$ cat src/rtl/planificador_compuerta_if.sv
// Handshake bundle between the parking gate scheduler and its surroundings:
// lane sensors and password result in, arm command and lot status out.
interface planificador_compuerta_if #(
  parameter int CNT_W = 4
);
  logic             req_entrada;
  logic             pass_ok;
  logic             req_salida;
  logic             paso;
  logic             abrir;
  logic             sel_salida;
  logic [CNT_W-1:0] ocupacion;
  logic             lleno;
  logic             alarma;

  modport master (
    output req_entrada, pass_ok, req_salida, paso,
    input  abrir, sel_salida, ocupacion, lleno, alarma
  );

  modport slave (
    input  req_entrada, pass_ok, req_salida, paso,
    output abrir, sel_salida, ocupacion, lleno, alarma
  );
endinterface

$ cat src/rtl/planificador_compuerta.sv
// Round-robin scheduler for the shared gate arm: entry needs a password,
// exit opens directly; tracks lot occupancy and flags clearance timeouts.
module planificador_compuerta #(
  parameter int CAPACIDAD = 8,
  parameter int TIMEOUT   = 16,
  parameter int CNT_W     = 4
) (
  input  logic                  clock,
  input  logic                  reset,
  planificador_compuerta_if.slave bus
);
  localparam int TW = $clog2(TIMEOUT) + 1;

  typedef enum logic [1:0] {IDLE, ESPERA_CLAVE, ABIERTA, ALARMA} estado_t;

  estado_t          r_estado;
  logic             r_abrir;
  logic             r_sel_salida;
  logic             r_alarma;
  logic             r_last_grant;
  logic [CNT_W-1:0] r_ocupacion;
  logic [TW-1:0]    r_timer;

  logic             w_lleno;
  logic             w_ent_ok;
  logic             w_sal_ok;
  logic             w_pick_ent;
  logic             w_expira;
  logic [CNT_W-1:0] w_ocup_paso;

  assign w_lleno    = (r_ocupacion == CNT_W'(CAPACIDAD));
  assign w_ent_ok   = bus.req_entrada & ~w_lleno;
  assign w_sal_ok   = bus.req_salida;
  // On a tie the lane that did not get the last grant wins.
  assign w_pick_ent = w_ent_ok & (~w_sal_ok | r_last_grant);
  assign w_expira   = (r_timer == TW'(TIMEOUT - 1));

  always_comb begin
    w_ocup_paso = r_ocupacion;
    if (!r_sel_salida)
      w_ocup_paso = r_ocupacion + CNT_W'(1);
    else if (r_ocupacion != '0)
      w_ocup_paso = r_ocupacion - CNT_W'(1);
  end

  always_ff @(posedge clock) begin
    if (reset) begin
      r_estado     <= IDLE;
      r_abrir      <= 1'b0;
      r_sel_salida <= 1'b0;
      r_alarma     <= 1'b0;
      r_last_grant <= 1'b1;
      r_ocupacion  <= '0;
      r_timer      <= '0;
    end else begin
      case (r_estado)
        IDLE: begin
          if (w_pick_ent) begin
            r_estado     <= ESPERA_CLAVE;
            r_sel_salida <= 1'b0;
            r_last_grant <= 1'b0;
            r_timer      <= '0;
          end else if (w_sal_ok) begin
            r_estado     <= ABIERTA;
            r_sel_salida <= 1'b1;
            r_abrir      <= 1'b1;
            r_last_grant <= 1'b1;
            r_timer      <= '0;
          end
        end
        ESPERA_CLAVE: begin
          if (bus.pass_ok) begin
            r_estado <= ABIERTA;
            r_abrir  <= 1'b1;
            r_timer  <= '0;
          end else if (!bus.req_entrada || w_expira) begin
            r_estado <= IDLE;
            r_timer  <= '0;
          end else begin
            r_timer <= r_timer + TW'(1);
          end
        end
        ABIERTA: begin
          if (bus.paso) begin
            r_estado    <= IDLE;
            r_abrir     <= 1'b0;
            r_ocupacion <= w_ocup_paso;
            r_timer     <= '0;
          end else if (w_expira) begin
            r_estado <= ALARMA;
            r_alarma <= 1'b1;
            r_timer  <= '0;
          end else begin
            r_timer <= r_timer + TW'(1);
          end
        end
        ALARMA: begin
          // The arm stays up until the car is confirmed clear.
          if (bus.paso) begin
            r_estado    <= IDLE;
            r_abrir     <= 1'b0;
            r_alarma    <= 1'b0;
            r_ocupacion <= w_ocup_paso;
            r_timer     <= '0;
          end
        end
        default: r_estado <= IDLE;
      endcase
    end
  end

  assign bus.abrir      = r_abrir;
  assign bus.sel_salida = r_sel_salida;
  assign bus.alarma     = r_alarma;
  assign bus.ocupacion  = r_ocupacion;
  assign bus.lleno      = w_lleno;
endmodule

$ cat src/flat_wrapper.sv
// flat-port wrapper written by rule: the top's interface ports become plain ports
module planificador_compuerta_flat 
#(
  parameter int CAPACIDAD = 8,
  parameter int TIMEOUT   = 16,
  parameter int CNT_W     = 4
)
  (clock, reset, bus_req_entrada, bus_pass_ok, bus_req_salida, bus_paso, bus_abrir, bus_sel_salida, bus_ocupacion, bus_lleno, bus_alarma);
  planificador_compuerta_if #(.CNT_W(CNT_W)) bus_i ();
  input  logic clock;
  input  logic reset;
  input wire logic [$bits(bus_i.req_entrada)-1:0] bus_req_entrada;
  input wire logic [$bits(bus_i.pass_ok)-1:0] bus_pass_ok;
  input wire logic [$bits(bus_i.req_salida)-1:0] bus_req_salida;
  input wire logic [$bits(bus_i.paso)-1:0] bus_paso;
  output wire logic [$bits(bus_i.abrir)-1:0] bus_abrir;
  output wire logic [$bits(bus_i.sel_salida)-1:0] bus_sel_salida;
  output wire logic [$bits(bus_i.ocupacion)-1:0] bus_ocupacion;
  output wire logic [$bits(bus_i.lleno)-1:0] bus_lleno;
  output wire logic [$bits(bus_i.alarma)-1:0] bus_alarma;
  assign bus_i.req_entrada = bus_req_entrada;
  assign bus_i.pass_ok = bus_pass_ok;
  assign bus_i.req_salida = bus_req_salida;
  assign bus_i.paso = bus_paso;
  assign bus_abrir = bus_i.abrir;
  assign bus_sel_salida = bus_i.sel_salida;
  assign bus_ocupacion = bus_i.ocupacion;
  assign bus_lleno = bus_i.lleno;
  assign bus_alarma = bus_i.alarma;
  planificador_compuerta #(.CAPACIDAD(CAPACIDAD), .TIMEOUT(TIMEOUT), .CNT_W(CNT_W)) u_core (.clock(clock), .reset(reset), .bus(bus_i));
endmodule
$ cat config.mk
export PLATFORM = ihp-sg13g2
export DESIGN_NAME = planificador_compuerta_flat
export DESIGN_NICKNAME = d
export VERILOG_FILES = /design/src/rtl/planificador_compuerta_if.sv /design/src/rtl/planificador_compuerta.sv /design/src/flat_wrapper.sv
export SDC_FILE = /design/constraint.sdc
export NUM_CORES = 1
export LEC_CHECK = 0
export BUFFER_PORTS_ARGS = -buffer_cell sg13g2_buf_2
export CAP_MARGIN = 10
export CORE_MARGIN = 22
export CORE_UTILIZATION = 44
export DETAILED_ROUTE_END_ITERATION = 6
export GPL_TIMING_DRIVEN = 0
export REMOVE_ABC_BUFFERS = 1
export SETUP_SLACK_MARGIN = 0.02
export SLEW_MARGIN = 20
export SYNTH_ARGS = -nofsm -noshare
export SYNTH_HDL_FRONTEND = slang
export SYNTH_SLANG_ARGS = --single-unit
$ cat constraint.sdc
create_clock -name clock -period 1.15 [get_ports clock]
set_input_delay 0.23 -clock clock [delete_from_list [all_inputs] [get_ports clock]]
set_output_delay 0.23 -clock clock [all_outputs]
set_load 0.02 [all_outputs]
# Word-level counts from Yosys, hierarchy flattened
# Cells that the tools add are included.
# word_totals
output_inout_bits	8
wordCells	71
regBits	15
# op_classes
mux	27
n_bitwise	5
eq_ne	16
reduce_logical	13
addsub	3
# ops
operator	n
$mux 5	7
$pmux 5 s4	1
$mux 2	7
$ne 2x2->1 const B	6
$reduce_and 4->1	3
$ne 3x2->1 const B	3
$mux 4	2
$pmux 2 s4	1
$mux 1	7
$add 5x1->5 const B	1
$eq 5x4->1 const B	1
$add 4x1->4 const B	1
$eq 2x2->1 const B	2
$eq 4x4->1 const B	1
$ne 2x1->1 const B	2
$reduce_and 2->1	2
$reduce_bool 2->1	2
$reduce_bool 4->1	1
$sub 4x1->4 const B	1
$pmux 1 s3	1
$reduce_and 3->1	1
$and 1x1->1	2
$eq 2x1->1 const B	1
$logic_not 2->1	1
6 further kinds	7

# Logic depth before layout (Yosys ltp)
# Gate-level depths: netlist of run 1.
# depth
ltp_word	6
mapped_depth	6
depth_no_buf	5

# Worst setup path after synthesis of run 1
# Ideal clock, no wire load.
# synth_path
kind	register -> register
start	reg u_core.r_ocupacion[0], in the netlist u_core.bus.ocupacion[0]
end	reg u_core.r_estado[0]
stages_incl_launch_ff	7
t_arrival_ps	939
n_path_buf	1
required_time_ps	1026
setup_slack_ps	86
synth_period_minus_slack_ps	1064
path_cell_list	dfrbpq_1 buf_16 nor2_2 a21oi_2 o21ai_1 or4_1 a21oi_2
# synth_between
elab_chain_cells	6
word_cells_on_any_way	8
cone_classes	eq/ne: 2; mux: 2; bitwise: 3; reduce/logical: 1
# synth_lines
item	line	text
start: declaration	planificador_compuerta.sv:21	logic [CNT_W-1:0] r_ocupacion;
start signal: assignment	planificador_compuerta.sv:87	r_ocupacion <= w_ocup_paso;
start signal: assignment	planificador_compuerta.sv:103	r_ocupacion <= w_ocup_paso;
$eq 4x4->1 (*)	planificador_compuerta.sv:31	assign w_lleno = (r_ocupacion == CNT_W'(CAPACIDAD));
$not 1->1 (*)	planificador_compuerta.sv:32	assign w_ent_ok = bus.req_entrada & ~w_lleno;
$and 1x1->1 (*)	planificador_compuerta.sv:32	
$and 1x1->1 (*)	planificador_compuerta.sv:35	assign w_pick_ent = w_ent_ok & (~w_sal_ok | r_last_grant);
$ne 3x2->1 (no line) or $mux 2 (tied branches)	n/a	
$reduce_and 4->1 (no line) or $pmux 2 s4 (tied branches)	n/a	
end signal: assignment	planificador_compuerta.sv:48	r_estado <= IDLE;
end signal: assignment	planificador_compuerta.sv:59	r_estado <= ESPERA_CLAVE;
end signal: assignment	planificador_compuerta.sv:64	r_estado <= ABIERTA;
end: declaration	planificador_compuerta.sv:16	estado_t r_estado;
# Mark *: on every way between the ends. The rest lies on a longest branch, timed or not.
# A chain may end at the register's enable or synchronous reset.

# Worst setup path after layout of run 1
# Same ends and word-level chain as after synthesis.

==> results of run 1 <==
[flip-flops by register name, indices dropped and copies added (netlist names)]
signal / cells
u_core.bus.abrir: 1
u_core.bus.alarma: 1
u_core.bus.ocupacion: 4
u_core.bus.sel_salida: 1
u_core.r_estado: 2
u_core.r_last_grant: 1
u_core.r_timer: 5
[report_power, final]
group / total, uW / internal (uW) / switching (uW)
combinational: 308 / 131 / 176
sequential: 806 / 776 / 29.8
clock: 204 / 88.4 / 115
[timing repair]
| action | in CTS | in global routing |
|---|---|---|
| pin swaps | 2 | 4 |
| setup endpoints to repair | 7 | 10 |
| setup buffers | 2 | 4 |
| endpoints found under the hold margin | 0 | 0 |
| resized for setup | 5 | 6 |
[layout by cell type, fill, tap and decap left out]
| cell | instances |
|---|---|
| a21o_1 | 1 |
| a21oi_1 | 13 |
| a21oi_2 | 2 |
| a221oi_1 | 1 |
| a22oi_1 | 4 |
| and2_1 | 1 |
| buf_1 | 9 |
| buf_2 | 23 |
| buf_4 | 2 |
| dfrbpq_1 | 13 |
| dfrbpq_2 | 2 |
| inv_1 | 12 |
| mux2_2 | 1 |
| nand2_1 | 10 |
| nand2b_1 | 7 |
| nand2b_2 | 2 |
| nand3_1 | 2 |
| nand3b_1 | 5 |
| nand4_1 | 1 |
| nor2_1 | 9 |
| nor2_2 | 2 |
| nor2b_1 | 2 |
| nor2b_2 | 2 |
| nor3_1 | 7 |
| nor3_2 | 1 |
| nor4_1 | 1 |
| nor4_2 | 1 |
| o21ai_1 | 13 |
| or2_1 | 2 |
| or4_1 | 1 |
| tiehi | 15 |
| xnor2_1 | 2 |
[stage by stage]
stage	TNS, ns	cells	worst slack (ns)	utilization, %	total power, uW
final	0	169	0.0763	55.5	1320
after global routing	0	169	0.0136	55.5	1390
after floorplan	0	134	0.0953	-	1000
after detailed placement	-0.195	157	-0.0551	52.0	1100
after global placement	-0.00319	147	-0.00319	50.1	1070
after CTS	0	165	0.0204	54.0	1310
[critical path, cell delays in order, from the launching register on]
cell,delay (ns)
dfrbpq_2,0.20
buf_4,0.12
nor2_2,0.05
a21oi_2,0.10
o21ai_1,0.09
buf_2,0.11
or4_1,0.22
a21oi_2,0.06
[layout make-up]
type                    count  area (um^2)  share of cell area, %
clock inverters             1         5.44                  0.254
repair buffers             29          258                   12.0
tie cells                  15          109                   5.08
inverters                  11         59.9                   2.79
clock buffers               5         45.4                   2.12
flip-flops and latches     15          738                   34.5
multi-input cells          93          927                   43.3
[cells by family after synthesis]
family / Yosys count
AO/OA/AOI/OAI: 34
XOR/XNOR: 2
buffers and inverters: 16
flip-flops: 15
multiplexers: 1
other: 1
AND/OR/NAND/NOR: 56
[how the worst max path moves through the flow]
stage / end / startpoint / cells after the start / slack, ns
floorplan: u_core.r_estado[0] / u_core.bus.ocupacion[1] / 5 / 0.1
global placement: u_core.r_timer[4] / bus_pass_ok / 6 / -0.003
detailed placement: u_core.r_timer[3] / u_core.bus.ocupacion[0] / 6 / -0.06
CTS: u_core.r_timer[0] / u_core.bus.ocupacion[0] / 7 / 0.02
global route: u_core.r_estado[0] / u_core.r_timer[0] / 5 / 0.01
finish: u_core.r_estado[0] / u_core.bus.ocupacion[0] / 7 / 0.08
[layer usage]
layer	track usage, %	vias to the layer above
Metal1	-	510
Metal2	10.1	404
Metal3	6.26	18
Metal4	0	0
Metal5	0	-
==> impl_results.md, run 1 <==
- Outcome: finished clean
- Synth top area share: 40.7%
- Compound-Gate Fraction of Synth Area: 18.6%
- Synth area leader: dfrbpq_1
- Worst flop-to-flop path startpoint: u_core.bus.ocupacion[0]
- Critical path data required time: 1.21 ns
- Area of the mapped netlist: 1810 um^2
- Primary FF master, synth: dfrbpq_1
- Vias: 932
- Final Hold Fails: 0
- Final setup fails: 0
- Root Buffer: buf_2
- Fraction of layout cells with a size suffix above 1: 22.5%
- P_leak: 0.110 uW
- Die W: 108 um
- Sequential fraction of the synthesis area: 40.7%
- Post-CTS Hold Buffers: 0
- Top-count cell post-synth: dfrbpq_1
- Initial drt markers: 85
- Peak supply drop: 0.00361 V
- Fmax: 931 MHz
- Simple-Gate Fraction of Synth Area: 29.2%
- Buffers on Ports: 13
- Crit path DAT: 1.13 ns
- Die ar.: 11,700 um^2
- Antenna diodes: 0
- IO Count: 14
- FP Rows: 16
- Vias in the first global route: 900
- Critical path class: register to register
- CTS tree: built
- Layout area overhead: 18.7%
- Clock sinks: 15
- #FFs+latches synth: 15
- Hold Slack: 0.244 ns
- Die Span Y: 108 um
- Pre-Repair DR Iteration Count: 4
- Largest net degree at the start of global routing: 9
- Reg-to-reg slack, setup: 0.08 ns
- Post-route ant nets: 0
- GR Util All Layers: 3.97%
- Metal4 wire length: 42 um
- Vias per inst: 5.51
- RSZ-0062 raised after global routing: false
- Worst hold endpoint: u_core.bus.abrir
- Worst skew pair latency: 0.18 ns
- Clock Pin Slew Worst Setup and Hold Paths: 0.05 ns
- TritonCTS buffer count: 5
- GRT overflow: 0
- Initial antenna violation count: 0
- Wire length on Metal3: 1.39 mm
- Starting density of the core: 46.8%
- Floorplan core area: 3860 um^2
- CP endpoint kind: register
- Fin crit period: 1.07 ns
- DP Wirelength: 2.42 mm
- Pins over their fanout limit: 0
- Maximum fanout along the worst path: 8
- Rel. slew slack: 93.6%
- HP Class: input port to register
- Post-Syn Area per Cell: 14.4 um^2
- Max-Cap Viols: 0
- Area after DPL: 2010 um^2
- R2r worst-path depth: 7
- Drt wl/cell: 18.9 um
- Final slew viol count: 0
- Post-synth top cells: dfrbpq_1, a21oi_1, o21ai_1, inv_1, nand2_1
- Top layer in use: Metal4
- Cell variety after synth: 30
- Hold wc startpoint: bus_paso
- H-tree depth: 2
- YS warnings: 1
- Power per cell area: 615 nW/um^2
- Synth top area cells: dfrbpq_1, a21oi_1, o21ai_1, nand2_1, nor2_1
- Clock buffer depth: 2
- Global placer's final weighted congestion: 0.493
- Clock Skew: 0.0111 ns
- Metal2 Wirelength: 1.76 mm
- First-pass GRT wire length: 5.20 mm
- Final net count: 176
- Reg2Reg Capture Point: u_core.r_estado[0]
- Period utilization: 93.4%
- Slew @ Worst Pin: 0.161 ns
- Xor/xnor share of the synthesized area: 1.61%
- Tap Count: 0
- Total Wirelength: 3.19 mm
- Mux share of post-synthesis cell area: 1.11%
- Drt drc: 0
- Post-route cell area: 2140 um^2
- Syn Inst Count: 125
- Hold path cells: 2
- Largest family of logic cells by synthesized area: simple AND/OR/NAND/NOR gates
- Worst Setup Start Kind: register
- Fill cell count: 248
(Power assumes the default switching activity.)
==> run 2: changes to the inputs <==
--- a/config.mk
+++ b/config.mk
@@ -7,13 +7,13 @@
 export LEC_CHECK = 0
 export BUFFER_PORTS_ARGS = -buffer_cell sg13g2_buf_2
 export CAP_MARGIN = 10
-export CORE_MARGIN = 22
+export CORE_MARGIN = 20
 export CORE_UTILIZATION = 44
 export DETAILED_ROUTE_END_ITERATION = 6
 export GPL_TIMING_DRIVEN = 0
 export REMOVE_ABC_BUFFERS = 1
 export SETUP_SLACK_MARGIN = 0.02
-export SLEW_MARGIN = 20
+export SLEW_MARGIN = 10
 export SYNTH_ARGS = -nofsm -noshare
 export SYNTH_HDL_FRONTEND = slang
 export SYNTH_SLANG_ARGS = --single-unit
==> run 2 against run 1 <==
Compared with the run above:
- clock-buffer cell count is the same
- total power grew 2.0%
- clock skew shrank 0.0014 ns
- fmax grew 1.4%
- sequential power is essentially flat
- non-clock buffer count shrank 2
- first-iteration DRC count shrank 24%
- worst setup slack gained 0.015 ns
- largest cell class unchanged
- wire length grew 2.8%
- sequential cell count is the same
==> impl_results.md, run 2 (synthesis results as in run 1) <==
- Outcome: finished clean
- Metal2 Wirelength: 1.70 mm (-3.6%)
- Critical path data required time: 1.22 ns (about the same)
- Area after DPL: 2010 um^2 (unchanged)
- Final Instance Count excl. Fillers: 167 (-1.2%)
- Slew @ Worst Pin: 0.190 ns (+0.0288 ns)
- Worst Setup Start Kind: register
- Period utilization: 92.1% (-1.3 points)
- Slack of the critical path: 0.0913 ns (+0.0150 ns)
- Multi-input logic area: 916 um^2 (-1.2%)
- IO Count: 14 (unchanged)
- Fmax: 945 MHz (+1.4%)
- Die W: 104 um (-3.7%)
- Root Buffer: buf_2
- Metal4 wire length: 112 um (+170%)
- Final slew viol count: 0 (unchanged)
- Final setup fails: 0 (unchanged)
- Clock Pin Slew Worst Setup and Hold Paths: 0.06 ns (about the same)
- Starting density of the core: 46.8% (unchanged)
- Post-route cell area: 2130 um^2 (-0.59%)
- H-tree depth: 2 (unchanged)
- First-pass GRT wire length: 5.30 mm (+1.9%)
- GRT overflow: 0 (unchanged)
- Clock buffer depth: 2 (unchanged)
- Power per cell area: 631 nW/um^2 (+2.7%)
- CTS tree: built
- Drt wl/cell: 19.7 um (+4.1%)
- Post-CTS Hold Buffers: 0 (unchanged)
- Total Wirelength: 3.28 mm (+2.8%)
- Initial antenna violation count: 0 (unchanged)
- Pins over their fanout limit: 0 (unchanged)
- Tap Count: 0 (unchanged)
- Vias: 945 (+1.4%)
- TritonCTS buffer count: 5 (unchanged)
- Clock sinks: 15 (unchanged)
- Clock Skew: 0.00975 ns (-0.00138 ns)
- Most frequent cells in the layout: buf_2, tiehi, o21ai_1, a21oi_1, inv_1
- Number of flip-flops in the largest register: 5 (unchanged)
- Global placer's final weighted congestion: 0.501 (+1.6%)
- Fin crit period: 1.06 ns (-0.0150 ns)
- Place WS: -0.0781 ns (-0.0230 ns)
- Hold Slack: 0.239 ns (-0.00472 ns)
- Peak supply drop: 0.00334 V (-7.5%)
- Rel. slew slack: 92.4% (-1.1 points)
- Vias in the first global route: 923 (+2.6%)
- Buffers on Ports: 13 (unchanged)
- Vias per inst: 5.66 (+2.6%)
- HP Class: input port to register
- Placed cells: 157 (unchanged)
- GR Util All Layers: 4.56% (+0.59 points)
- Final Hold Fails: 0 (unchanged)
- FP Rows: 16 (unchanged)
- Most common cell after layout, fill and taps aside: buf_2
- Maximum fanout along the worst path: 8 (unchanged)
- Post-route ant nets: 0 (unchanged)
- Max-Cap Viols: 0 (unchanged)
- Drt drc: 0 (unchanged)
- Crit path DAT: 1.13 ns (about the same)
- Floorplan core area: 3860 um^2 (unchanged)
- Worst skew pair latency: 0.19 ns (about the same)
- Largest net degree at the start of global routing: 9 (unchanged)
- Antenna diodes: 0 (unchanged)
- Die Span Y: 104 um (-3.7%)
- Wire length on Metal3: 1.47 mm (+5.5%)
- Fraction of layout cells with a size suffix above 1: 23.4% (+0.87 points)
- P_leak: 0.113 uW (+2.7%)
- Die ar.: 10,800 um^2 (-7.3%)
- DP Wirelength: 2.43 mm (+0.44%)
- Register with the most flip-flops: u_core.r_timer
- Critical path class: register to register
- RSZ-0062 raised after global routing: false
- Initial drt markers: 65 (-24%)
- Layout area overhead: 18.0%
- CP endpoint kind: register
- Final net count: 174 (-1.1%)
- Storage cell area: 742 um^2 (+0.49%)
- Pre-Repair DR Iteration Count: 4 (unchanged)
- Fill cell count: 242 (-2.4%)
-- run 2: final cells by class --
cell class / instances / share of cell area (%)
clock buffers: 5 / 2.13
clock inverters: 1 / 0.256
inverters: 11 / 2.81
multi-input cells: 93 / 43.0
flip-flops and latches: 15 / 34.8
tie cells: 15 / 5.11
repair buffers: 27 / 11.8
-- run 2: metrics by stage --
step	util, %	total power [uW]	TNS, ns
3_3_place_gp	50.1	1070	-0.00948
2_1_floorplan	-	1000	0
3_5_place_dp	52.0	1100	-0.290
6_report	55.2	1340	0
4_1_cts	54.1	1320	0
5_1_grt	55.2	1410	0
-- run 2: worst paths after layout --
| kind | from | to | slack, ns | depth (start not counted) |
|---|---|---|---|---|
| setup / recovery | u_core.bus.ocupacion[2] | u_core.r_estado[0] | 0.09 | 7 |
| hold / removal | bus_paso | u_core.bus.abrir | 0.24 | 2 |
| setup reg to reg | u_core.bus.ocupacion[2] | u_core.r_estado[0] | 0.09 | 7 |
| hold reg to reg | u_core.r_timer[4] | u_core.r_timer[4] | 0.29 | 2 |
-- run 2: what timing repair did --
item,in CTS,in global routing
setup buffers,2,2
pin swaps,3,1
endpoints found under the setup margin,8,9
resized for setup,6,7
-- run 2: critical path: stages, from the launching register on --
cell and delay [ns]:
dfrbpq_1 0.20, buf_2 0.12, nor2_2 0.06, a21oi_2 0.10, o21ai_1 0.08, buf_2 0.11
or4_1 0.21, a21oi_2 0.06
-- run 2: layer usage --
layer / track usage [%] / part of all wire, % / vias up
Metal1: - / - / 505
Metal2: 11.7 / 52 / 406
Metal3: 7.03 / 45 / 32
Metal4: 0.137 / 3.4 / 2
Metal5: 0 / 0.24 / -
-- run 2: power by group --
part	total (uW)	internal (uW)	switching (uW)
clock	216	88.7	127
sequential	808	777	31.7
combinational	320	142	178
